==> src/rtl/karatsuba_seq32.sv <==
// Sequential 32x32 unsigned Karatsuba multiplier.
// Drives one external 18x18 combinational multiplier three times per operation.
module karatsuba_seq32 (
  input  logic        clk,
  input  logic        rst_n,
  input  logic        in_valid,
  output logic        in_ready,
  input  logic [31:0] a,
  input  logic [31:0] b,
  output logic [17:0] mul_x,
  output logic [17:0] mul_y,
  input  logic [35:0] mul_p,
  output logic        out_valid,
  input  logic        out_ready,
  output logic [63:0] p
);

  typedef enum logic [2:0] {
    IDLE,
    LO,
    HI,
    MID,
    SUM,
    OUT
  } state_t;

  state_t state;
  state_t state_nxt;

  logic [15:0] a_l;
  logic [15:0] a_h;
  logic [15:0] b_l;
  logic [15:0] b_h;

  logic [35:0] z0;
  logic [35:0] z2;
  logic [35:0] zm;

  logic [16:0] a_sum;
  logic [16:0] b_sum;

  logic [63:0] z0_x;
  logic [63:0] z2_x;
  logic [63:0] zm_x;
  logic [63:0] z_mid;
  logic [63:0] p_nxt;

  // Half sums keep their carry so the middle product stays exact.
  assign a_sum = {1'b0, a_h} + {1'b0, a_l};
  assign b_sum = {1'b0, b_h} + {1'b0, b_l};

  // Partial products are signed so approximation error passes straight through.
  assign z0_x = {{28{z0[35]}}, z0};
  assign z2_x = {{28{z2[35]}}, z2};
  assign zm_x = {{28{zm[35]}}, zm};

  assign z_mid = zm_x - z2_x - z0_x;
  assign p_nxt = (z2_x << 32) + (z_mid << 16) + z0_x;

  // State register.
  always_ff @(posedge clk) begin
    if (!rst_n) begin
      state <= IDLE;
    end else begin
      state <= state_nxt;
    end
  end

  // Next-state and handshake outputs.
  always_comb begin
    state_nxt = state;
    in_ready  = 1'b0;
    out_valid = 1'b0;
    unique case (state)
      IDLE: begin
        in_ready = 1'b1;
        if (in_valid) begin
          state_nxt = LO;
        end
      end
      LO:  state_nxt = HI;
      HI:  state_nxt = MID;
      MID: state_nxt = SUM;
      SUM: state_nxt = OUT;
      OUT: begin
        out_valid = 1'b1;
        if (out_ready) begin
          state_nxt = IDLE;
        end
      end
      default: state_nxt = IDLE;
    endcase
  end

  // Operand capture, multiplier sequencing and result load.
  always_ff @(posedge clk) begin
    if (!rst_n) begin
      a_l   <= '0;
      a_h   <= '0;
      b_l   <= '0;
      b_h   <= '0;
      z0    <= '0;
      z2    <= '0;
      zm    <= '0;
      mul_x <= '0;
      mul_y <= '0;
      p     <= '0;
    end else begin
      unique case (state)
        IDLE: begin
          if (in_valid) begin
            a_l   <= a[15:0];
            a_h   <= a[31:16];
            b_l   <= b[15:0];
            b_h   <= b[31:16];
            mul_x <= {2'b00, a[15:0]};
            mul_y <= {2'b00, b[15:0]};
          end
        end
        LO: begin
          z0    <= mul_p;
          mul_x <= {2'b00, a_h};
          mul_y <= {2'b00, b_h};
        end
        HI: begin
          z2    <= mul_p;
          mul_x <= {1'b0, a_sum};
          mul_y <= {1'b0, b_sum};
        end
        MID: begin
          zm <= mul_p;
        end
        SUM: begin
          p <= p_nxt;
        end
        OUT: begin
        end
        default: begin
        end
      endcase
    end
  end

endmodule

==> config.mk <==
export PLATFORM = ihp-sg13g2
export DESIGN_NAME = karatsuba_seq32
export DESIGN_NICKNAME = d
export VERILOG_FILES = /design/src/rtl/karatsuba_seq32.sv
export SDC_FILE = /design/constraint.sdc
export NUM_CORES = 1
export LEC_CHECK = 0
export BUFFER_PORTS_ARGS = -buffer_cell sg13g2_buf_1
export CORE_AREA = 22 22 278 281
export DETAILED_ROUTE_END_ITERATION = 7
export DIE_AREA = 0 0 300 303
export GPL_TIMING_DRIVEN = 0
export PLACE_DENSITY = 0.86
export SKIP_LAST_GASP = 1
export SYNTH_ARGS = -nofsm -noshare
export SYNTH_HDL_FRONTEND = slang
export SYNTH_SLANG_ARGS = --single-unit
==> constraint.sdc <==
create_clock -name clk -period 8.9 [get_ports clk]
set_clock_uncertainty 0.15 [all_clocks]
set_input_delay 2.67 -clock clk [delete_from_list [all_inputs] [get_ports clk]]
set_output_delay 2.67 -clock clk [all_outputs]
set_load 0.01 [all_outputs]
==> impl_results.md, run 1 <==
- Status: complete, no violations
- Syn_area_per_cell: 13.0 um2
- Max-Cap Viols: 0
- Yosys top cell area share: 31.9%
- Clock tree sinks: 273
- Die Span X: 300 um
- Hold_buf cts: 0
- Worst hold start: p[51]
- CTS tree: built
- Tcrit/Tclk final: 72.9%
- Post-synth top area cell: dfrbpq_1
- Commonest non-fill, non-tap cell in the layout: buf_1
- Most frequent cells in the layout: buf_1 (665), nand2_1 (454), a21oi_1 (296)
- Total Power: 5.76 mW
- Tap Cells: 0
- Pins over their fanout limit: 0
- Final setup viols: 0
- Final hold violation count: 0
- Setup_tns: 0 ns
- Final weighted congestion in routability-driven placement: 0.564
- Antenna violations before repair: 0
- CP Capture Type: flop
- DPL Wire Length: 89,600 um
- Post-CTS sizing: 0
- Worst-Skew Late Latency: 0.32 ns
- Maximum VDD drop: 5960 uV
- Fin nets: 4,019
- Via density: 6.28
- Max Root-Sink Buffers: 3
- Initial DRT Pass Iterations: 6
- H-tree depth: 3
- ANT nets after route: 0
- Worst reg2reg path startpoint: z2[3]
- CP Class: reg -> reg
- Yosys Warn Count: 1
- Core Box Area: 0.0658 mm2
- Port bufs: 202
- Root Driver: buf_8
- Synth Register Bits: 273
- I/O pins: 206
- DRC: 0
- Most used cell, CP: a221oi_1
- Mapped Area: 0.0420 mm2
- Relative slew slack: 83.6%
- Area of the die: 0.0909 mm2
- Num rows: 68
- Initial Utilization: 63.8%
- Vias in the first global route: 22,900
- Crit path time final: 6.49 ns
- WP data arrival: 6.52 ns
- Largest fanout on the critical path: 8
- Post-synthesis sequential area ratio: 31.9%
- GRT overflow: 0
- Hold WS: 0.141 ns
- First-pass GRT wire length: 161,000 um
- Largest net degree at the start of global routing: 9
- Share of cells above drive strength 1: 3.72%
- Yosys cell types: 40
- PD cells: 118 mW/mm2
- Place WS: 2.58 ns
- Crit. Startpoint: z2[3]
- Cts bufs inserted: 44
- Type of origin of the critical path: flop
- Post-route setup slack: 2.41 ns
- Total track usage: 15.3%
- DRT iter0 DRCs: 2,146
- Antenna diode count: 0
- Top cells by area, synth: dfrbpq_1 (32%), nand2_1 (7.9%), xnor2_1 (7.2%), a21oi_1 (6.4%), o21ai_1 (5.9%)
- Clock Pin Slew Worst Setup and Hold Paths: 0.03 ns
- Routed len/inst: 27.9 um
- P&R area growth vs syn: 16.0%
- Fmax: 154 MHz
- Leakage: 1330 nW
- Critical path's slowest cell: a221oi_1
- Cells after synthesis: 3,232
- Die height: 303 um
- Req. time, crit path: 8.94 ns
- # Post-CTS Setup Buffers: 0
- CP peak stage delay: 0.32 ns
- Unrepaired setup endpoints after global routing: no
- Vias: 24,600
- Slew @ Worst Pin: 0.411 ns
- Hold Path Class: reg -> reg
- Final Max Tran Viols: 0
- DRT Wirelength: 110,000 um
==> registers in the layout (all words and copies together), names as in the netlist <==
signal	count
zm	36
a_l	16
z2	36
state	3
b_l	16
p	64
a_h	16
b_h	16
mul_y	17
mul_x	17
z0	36
==> final cells by class <==
class / instances / area (um2)
inverters: 103 / 562
fillers: 3132 / 17100
clock buffers: 50 / 2070
clock inverters: 1 / 5.44
plain buffers: 376 / 3020
repair buffers: 364 / 2640
flip-flops and latches: 273 / 13400
multi-input cells: 2478 / 25000
tie cells: 275 / 2000
==> synthesized netlist by cell type, drive strengths merged <==
| library cell | number |
|---|---|
| nand2 | 455 |
| buf | 376 |
| a21oi | 302 |
| dfrbpq | 273 |
| o21ai | 273 |
| nor2 | 260 |
| xnor2 | 209 |
| and2 | 172 |
| mux2 | 124 |
| inv | 103 |
| or2 | 80 |
| nor3 | 66 |
| nand3 | 65 |
| a21o | 62 |
| a221oi | 62 |
| xor2 | 62 |
| a22oi | 60 |
| nand2b | 58 |
| nor2b | 41 |
| nor4 | 28 |
| nand4 | 24 |
| nand3b | 22 |
| and3 | 17 |
| or3 | 15 |
| or4 | 11 |
| and4 | 10 |
| tiehi | 1 |
| tielo | 1 |
==> layer usage <==
metal / track usage [%] / vias to the layer above / wire (um)
Metal1: - / 12100 / -
Metal2: 37.0 / 11200 / 50100
Metal3: 24.2 / 1348 / 47500
Metal4: 1.51 / 25 / 11600
Metal5: 0 / - / 277
==> worst paths after layout <==
kind	endpoint	slack [ns]	cells after the start
worst max-delay path	p[63]	2.41	40
worst min-delay path	p[51]	0.14	2
worst max register to register	p[63]	2.41	40
worst min register to register	p[51]	0.14	2
==> power by group <==
| part | total (mW) | switching [mW] | internal (mW) |
|---|---|---|---|
| logic | 2.79 | 1.64 | 1.15 |
| clock network | 1.13 | 0.392 | 0.741 |
| registers | 1.84 | 0.0358 | 1.80 |
| total | 5.76 | 2.06 | 3.69 |
==> per-stage QoR <==
step	cell area (um2)	util, %	cells
after global routing	48700	74.0	3920
after detailed placement	46600	70.8	3869
after floorplan	43900	-	3505
after CTS	48700	74.0	3920
after global placement	45400	69.1	3707
final	48700	74.0	3920
==> worst max-delay path, delay by kind of cell, from the launching register on <==
kind	cells	cell delay, ns
simple gates	8	1.04
flops	1	0.21
compound gates	16	2.61
buf+inv	13	1.76
xor+xnor	3	0.59
==> cell families (layout without fill, tap and decap cells) <==
logic type                count (synthesis)  in the layout  share of synthesized area (%)
and+or+nand+nor                        1324           1324                           26.7
DFF                                     273            273                           31.9
AOI/OAI and AO/OA                       759            759                           18.1
muxes                                   124            124                           5.37
other                                     2            275                         0.0346
buffers and inverters                   479            894                           8.55
xor gates and xnor gates                271            271                           9.37
(Power assumes the default switching activity.)
==> inputs of run 2 (changes only) <==
--- a/config.mk
+++ b/config.mk
@@ -6,11 +6,11 @@
 export NUM_CORES = 1
 export LEC_CHECK = 0
 export BUFFER_PORTS_ARGS = -buffer_cell sg13g2_buf_1
-export CORE_AREA = 22 22 278 281
+export CORE_AREA = 22 22 284 287
 export DETAILED_ROUTE_END_ITERATION = 7
-export DIE_AREA = 0 0 300 303
+export DIE_AREA = 0 0 306 309
 export GPL_TIMING_DRIVEN = 0
-export PLACE_DENSITY = 0.86
+export PLACE_DENSITY = 0.82
 export SKIP_LAST_GASP = 1
 export SYNTH_ARGS = -nofsm -noshare
 export SYNTH_HDL_FRONTEND = slang
==> constraint.sdc (replaced) <==
create_clock -name clk -period 6 [get_ports clk]
set_clock_uncertainty 0.15 [all_clocks]
set_input_delay 1.8 -clock clk [delete_from_list [all_inputs] [get_ports clk]]
set_output_delay 1.8 -clock clk [all_outputs]
set_load 0.01 [all_outputs]
==> run 2 against run 1 <==
Compared with the run above:
- clock power grew 50%
- sequential power increased by 48%
- final cell count grew 1.6%
- combinational power increased by 54%
- non-clock buffer count is 62 higher
- hold slack worse by 0.0036 ns
- sequential share of layout area fell by 0.30 points
- critical path type unchanged
- largest cell class unchanged
- largest power group unchanged
==> impl_results.md, run 2 (same netlist as run 1, synthesis figures left out) <==
- DRT Wirelength: 116,000 um (+5.6%)
- Final cell count without fillers: 3,982 (+1.6%)
- Pins over their fanout limit: 0 (unchanged)
- Max reg flops: 64 (unchanged)
- ANT nets after route: 0 (unchanged)
- DRC: 0 (unchanged)
- Root Driver: buf_8
- CTS tree: built
- Largest fanout on the critical path: 8 (unchanged)
- Area of the die: 0.0946 mm2 (+4.0%)
- Num rows: 69 (+1.5%)
- Die height: 309 um (+2.0%)
- Final weighted congestion in routability-driven placement: 0.559 (-0.89%)
- Final setup viols: 0 (unchanged)
- Final instance area: 0.0492 mm2 (+1.1%)
- Core Box Area: 0.0682 mm2 (+3.8%)
- Area post-placement: 0.0466 mm2 (unchanged)
- Hold Path Class: reg -> reg
- Final Util: 72.1% (-1.9 points)
- Placed Cells: 3,869 (unchanged)
- Status: complete, no violations
- Vias: 25,400 (+3.4%)
- Final hold violation count: 0 (unchanged)
- I/O pins: 206 (unchanged)
- Tap Cells: 0 (unchanged)
- H-tree depth: 3 (unchanged)
- Slew @ Worst Pin: 0.410 ns (-0.00111 ns)
- Via density: 6.39 (+1.7%)
- GRT overflow: 0 (unchanged)
- Maximum VDD drop: 4570 uV (-23%)
- Antenna violations before repair: 0 (unchanged)
- Max Root-Sink Buffers: 3 (unchanged)
- DPL Wire Length: 94,600 um (+5.6%)
- Commonest non-fill, non-tap cell in the layout: buf_1
- WP data arrival: 5.82 ns (-0.70 ns)
- DRT iter0 DRCs: 2,266 (+5.6%)
- Crit path time final: 5.79 ns (-0.699 ns)
- Relative slew slack: 83.6% (about the same)
- Tcrit/Tclk final: 96.5% (+24 points)
- Fmax: 173 MHz (+12%)
- Most frequent cells in the layout: buf_1 (719), nand2_1 (454), a21oi_1 (294), o21ai_1 (273), tiehi (273)
- Fin nets: 4,081 (+1.5%)
- Req. time, crit path: 6.04 ns (-2.90 ns)
- Cts bufs inserted: 44 (unchanged)
- Clock Pin Slew Worst Setup and Hold Paths: 0.03 ns (about the same)
- Share of cells above drive strength 1: 3.99% (+0.27 points)
- Max-Cap Viols: 0 (unchanged)
- P&R area growth vs syn: 17.3%
- Most used cell, CP: a221oi_1
- Worst-Skew Late Latency: 0.33 ns (about the same)
- First-pass GRT wire length: 171,000 um (+6.1%)
- Leakage: 1450 nW (+8.6%)
- Routed len/inst: 29.1 um (+4.0%)
- Antenna diode count: 0 (unchanged)
- CP Capture Type: flop
- Initial Utilization: 61.5% (-2.3 points)
- Total track usage: 15.6% (+0.32 points)
- Initial DRT Pass Iterations: 5 (-1)
- PD cells: 177 mW/mm2 (+50%)
- Hold_buf cts: 0 (unchanged)
- CP peak stage delay: 0.28 ns (-0.04 ns)
- Clock tree sinks: 273 (unchanged)
- Die Span X: 306 um (+2.0%)
- Largest net degree at the start of global routing: 9 (unchanged)
- Vias in the first global route: 23,600 (+3.3%)
- Type of origin of the critical path: flop
- Final Max Tran Viols: 0 (unchanged)
- Unrepaired setup endpoints after global routing: yes
- Port bufs: 202 (unchanged)
- Critical path's slowest cell: a221oi_1
- CP Class: reg -> reg
- Top reg by flops: p
-- run 2: cell types whose count changed in the layout (fill, tap and decap cells not counted), sizes merged --
cell,previous run,this run
buf,790,852
-- run 2: timing repair --
action | CTS | global route
gates resized for setup | 3 | 19
cloned | 0 | 0
pin swaps | 6 | 27
endpoints found under the setup margin | 9 | 16
setup buffers | 55 | 17
-- run 2: final timing paths --
check / slack, ns / endpoint / cells past startpoint / start
worst min register to register: 0.14 / p[43] / 2 / p[43]
worst min-delay path: 0.14 / p[43] / 2 / p[43]
worst max-delay path: 0.21 / p[57] / 41 / z2[3]
worst max register to register: 0.21 / p[57] / 41 / z2[3]
-- run 2: layout make-up --
type,count,area [um2]
Buffer,375,3010
Clock buffer,50,2070
Fill cell,3337,19000
Sequential cell,273,13400
Clock inverter,1,5.44
Tie cell,275,2000
Inverter,103,562
Multi-Input combinational cell,2478,25000
Timing Repair Buffer,427,3180
-- run 2: worst max-delay path: cells and delay by family (launching register included) --
kind	cells	cell delay [ns]
AO/OA/AOI/OAI	17	2.51
buffers and inverters	14	1.41
AND/OR/NAND/NOR	7	0.91
XOR/XNOR	3	0.45
flip-flops	1	0.20
-- run 2: metrics by stage --
step                      TNS (ns)  hold WS, ns  setup slack [ns]  power, mW
final                            0        0.138             0.211       8.73
after detailed placement     -1.52        0.134            -0.378       6.81
after floorplan                  0        0.139              1.48       5.90
after global routing        -0.496        0.156            -0.107       9.15
after global placement           0        0.129             0.513       6.56
after CTS                        0        0.142           0.00304       8.56
-- run 2: report_power, final --
group,total (mW),internal (mW),switching [mW]
combinational,4.31,1.78,2.53
sequential,2.73,2.67,0.0549
clock,1.69,1.10,0.591
total,8.73,5.55,3.18
-- run 2: routing by layer --
layer | global-route usage [%] | wire, um | vias up
Metal1 | - | - | 12200
Metal3 | 23.3 | 47900 | 1614
Metal2 | 37.6 | 53200 | 11600
Metal5 | 0.188 | 803 | -
Metal4 | 3.43 | 13900 | 64
==> inputs of run 3 (changes only) <==
--- a/config.mk
+++ b/config.mk
@@ -6,9 +6,9 @@
 export NUM_CORES = 1
 export LEC_CHECK = 0
 export BUFFER_PORTS_ARGS = -buffer_cell sg13g2_buf_1
-export CORE_AREA = 22 22 284 287
+export CORE_AREA = 22 22 236 345
 export DETAILED_ROUTE_END_ITERATION = 7
-export DIE_AREA = 0 0 306 309
+export DIE_AREA = 0 0 258 367
 export GPL_TIMING_DRIVEN = 0
 export PLACE_DENSITY = 0.82
 export SKIP_LAST_GASP = 1
==> run 3 against run 2 <==
Compared with the run above:
- clock power up 8%
- sequential share of layout area is essentially flat
- count of clock-buffer cells in the layout stayed put
- highest routed layer unchanged
- largest power group unchanged
==> impl_results.md, run 3 (same netlist as run 1, synthesis figures left out) <==
- Pins over their fanout limit: 0 (unchanged)
- Maximum VDD drop: 2970 uV (-35%)
- CP Buf/Inv Count: 25 (+11)
- Clock Pin Slew Worst Setup and Hold Paths: 0.03 ns (about the same)
- Final Util: 71.7% (-0.37 points)
- Final setup viols: 0 (unchanged)
- Max-Cap Viols: 0 (unchanged)
- Cts bufs inserted: 44 (unchanged)
- P&R area growth vs syn: 17.3% (about the same)
- DPL Wire Length: 92,400 um (-2.3%)
- Commonest non-fill, non-tap cell in the layout: buf_1
- Die height: 367 um (+19%)
- Worst hold start: p[53]
- Reg2reg end: p[45]
- DRT Wirelength: 113,000 um (-2.3%)
- Placed Cells: 3,869 (unchanged)
- Final instance area: 0.0492 mm2 (about the same)
- Register area: 0.0134 mm2 (unchanged)
- CP top delay family: buffers and inverters
- Multi-input gate area: 0.0250 mm2 (about the same)
- ANT nets after route: 0 (unchanged)
- Port bufs: 202 (unchanged)
- Largest fanout on the critical path: 8 (unchanged)
- Num rows: 85 (+23%)
- Final Max Tran Viols: 0 (unchanged)
- Final weighted congestion in routability-driven placement: 0.569 (+1.7%)
- H-tree depth: 3 (unchanged)
- Via density: 6.28 (-1.8%)
- Total Power: 8.77 mW (+0.50%)
- Antenna diode count: 0 (unchanged)
- CP Capture Type: flop
- Type of origin of the critical path: flop
- Most frequent cells in the layout: buf_1 (692), nand2_1 (453), a21oi_1 (295), o21ai_1 (273), tiehi (273)
- Fmax: 176 MHz (+1.7%)
- Antenna violations before repair: 0 (unchanged)
- Root Driver: buf_16
- Hold WS: 0.138 ns (+0.000323 ns)
- Area post-placement: 0.0466 mm2 (unchanged)
- Tap Cells: 0 (unchanged)
- Largest net degree at the start of global routing: 9 (unchanged)
- Hold_buf cts: 0 (unchanged)
- First-pass GRT wire length: 164,000 um (-4.0%)
- FF-to-FF path depth: 45 (+9.8%)
- Crit path time final: 5.69 ns (-0.0973 ns)
- Worst reg2reg path startpoint: z2[8]
- Hold Crit Depth: 2 (unchanged)
- WHS Endpoint: p[53]
- Initial Utilization: 61.1% (-0.36 points)
- Fin nets: 4,054 (-0.66%)
- Final hold violation count: 0 (unchanged)
- Leakage: 1470 nW (+1.3%)
- Area of the die: 0.0947 mm2 (+0.14%)
- Vias: 24,800 (-2.4%)
- Routed len/inst: 28.6 um (-1.6%)
- Initial DRT Pass Iterations: 5 (unchanged)
- Status: complete, no violations
- WP data arrival: 5.69 ns (-0.13 ns)
- Hold Path Class: reg -> reg
- CP Class: reg -> reg
- I/O pins: 206 (unchanged)
- Most used cell, CP: buf_1
- Critical path's slowest cell: buf_1
- CP peak stage delay: 0.31 ns (+0.03 ns)
- Tcrit/Tclk final: 94.9% (-1.6 points)
- Worst R2R Setup Slack: 0.31 ns (+0.10 ns)
- DRT iter0 DRCs: 2,044 (-9.8%)
- GRT overflow: 0 (unchanged)
- Top reg by flops: p
- Final cell count without fillers: 3,955 (-0.68%)
- Die Span X: 258 um (-16%)
- PD cells: 178 mW/mm2 (+0.43%)
- Worst-Skew Late Latency: 0.28 ns (-0.05 ns)
- Req. time, crit path: 6.00 ns (-0.04 ns)
- Slew @ Worst Pin: 0.409 ns (-0.00120 ns)
- Share of cells above drive strength 1: 3.97% (-0.023 points)
- Vias in the first global route: 22,500 (-4.6%)
- Fillcell total: 3,428 (+2.7%)
- Max Root-Sink Buffers: 3 (unchanged)
- Clock tree sinks: 273 (unchanged)
- Relative slew slack: 83.7% (about the same)
- Max reg flops: 64 (unchanged)
- CTS tree: built
- Total track usage: 15.4% (-0.20 points)
- Core Box Area: 0.0686 mm2 (+0.59%)
- DRC: 0 (unchanged)
run 3: cell count changes in the layout (fill, tap and decap cells not counted), sizes merged:
cell and change:
buf -27
run 3: power by group:
group | switching [mW] | total [mW] | internal [mW]
registers | 0.0526 | 2.73 | 2.67
logic | 2.46 | 4.22 | 1.77
clock network | 0.612 | 1.82 | 1.21
run 3: worst reg2reg max path: cells and delay by family, from the launching register on:
kind / cells / stage delay [ns]
DFF: 1 / 0.17
xor gates and xnor gates: 5 / 0.76
buffers and inverters: 25 / 2.22
AOI/OAI and AO/OA: 9 / 1.35
and+or+nand+nor: 6 / 0.93
run 3: through the flow:
stage	worst slack (ns)	TNS, ns
4_1_cts	0.0225	0
5_1_grt	-0.00115	-0.00115
6_report	0.308	0
2_1_floorplan	1.48	0
3_3_place_gp	0.437	0
3_5_place_dp	-0.327	-1.23
run 3: area by class of cell:
class                      instances  area share, %
buffer                           375           6.11
clock buffer                      50           4.61
clock inverter                     1         0.0111
inverter                         103           1.14
multi-input combinational       2478           50.8
sequential                       273           27.2
tie                              275           4.05
timing repair buffer             400           6.13
run 3: how the worst max path moves through the flow:
stage	startpoint	endpoint	slack (ns)	depth (start not counted)
floorplan	z2[3]	p[57]	1.48	36
global placement	z2[3]	p[63]	0.44	36
detailed placement	z2[3]	p[63]	-0.33	40
CTS	z2[3]	p[63]	0.02	42
global route	z2[8]	p[45]	-0.001	45
finish	z2[8]	p[45]	0.31	45
run 3: timing repair:
action	in CTS	in global routing
pin swaps	4	21
setup buffers	24	13
setup endpoints to repair	7	12
resized for setup	2	20
run 3: routing by layer:
metal / global-route usage [%] / routed length [um] / vias to the layer above
Metal5: 0 / 117 / -
Metal4: 3.69 / 15600 / 25
Metal3: 21.3 / 44500 / 1376
Metal2: 39.1 / 52900 / 11300
Metal1: - / - / 12200
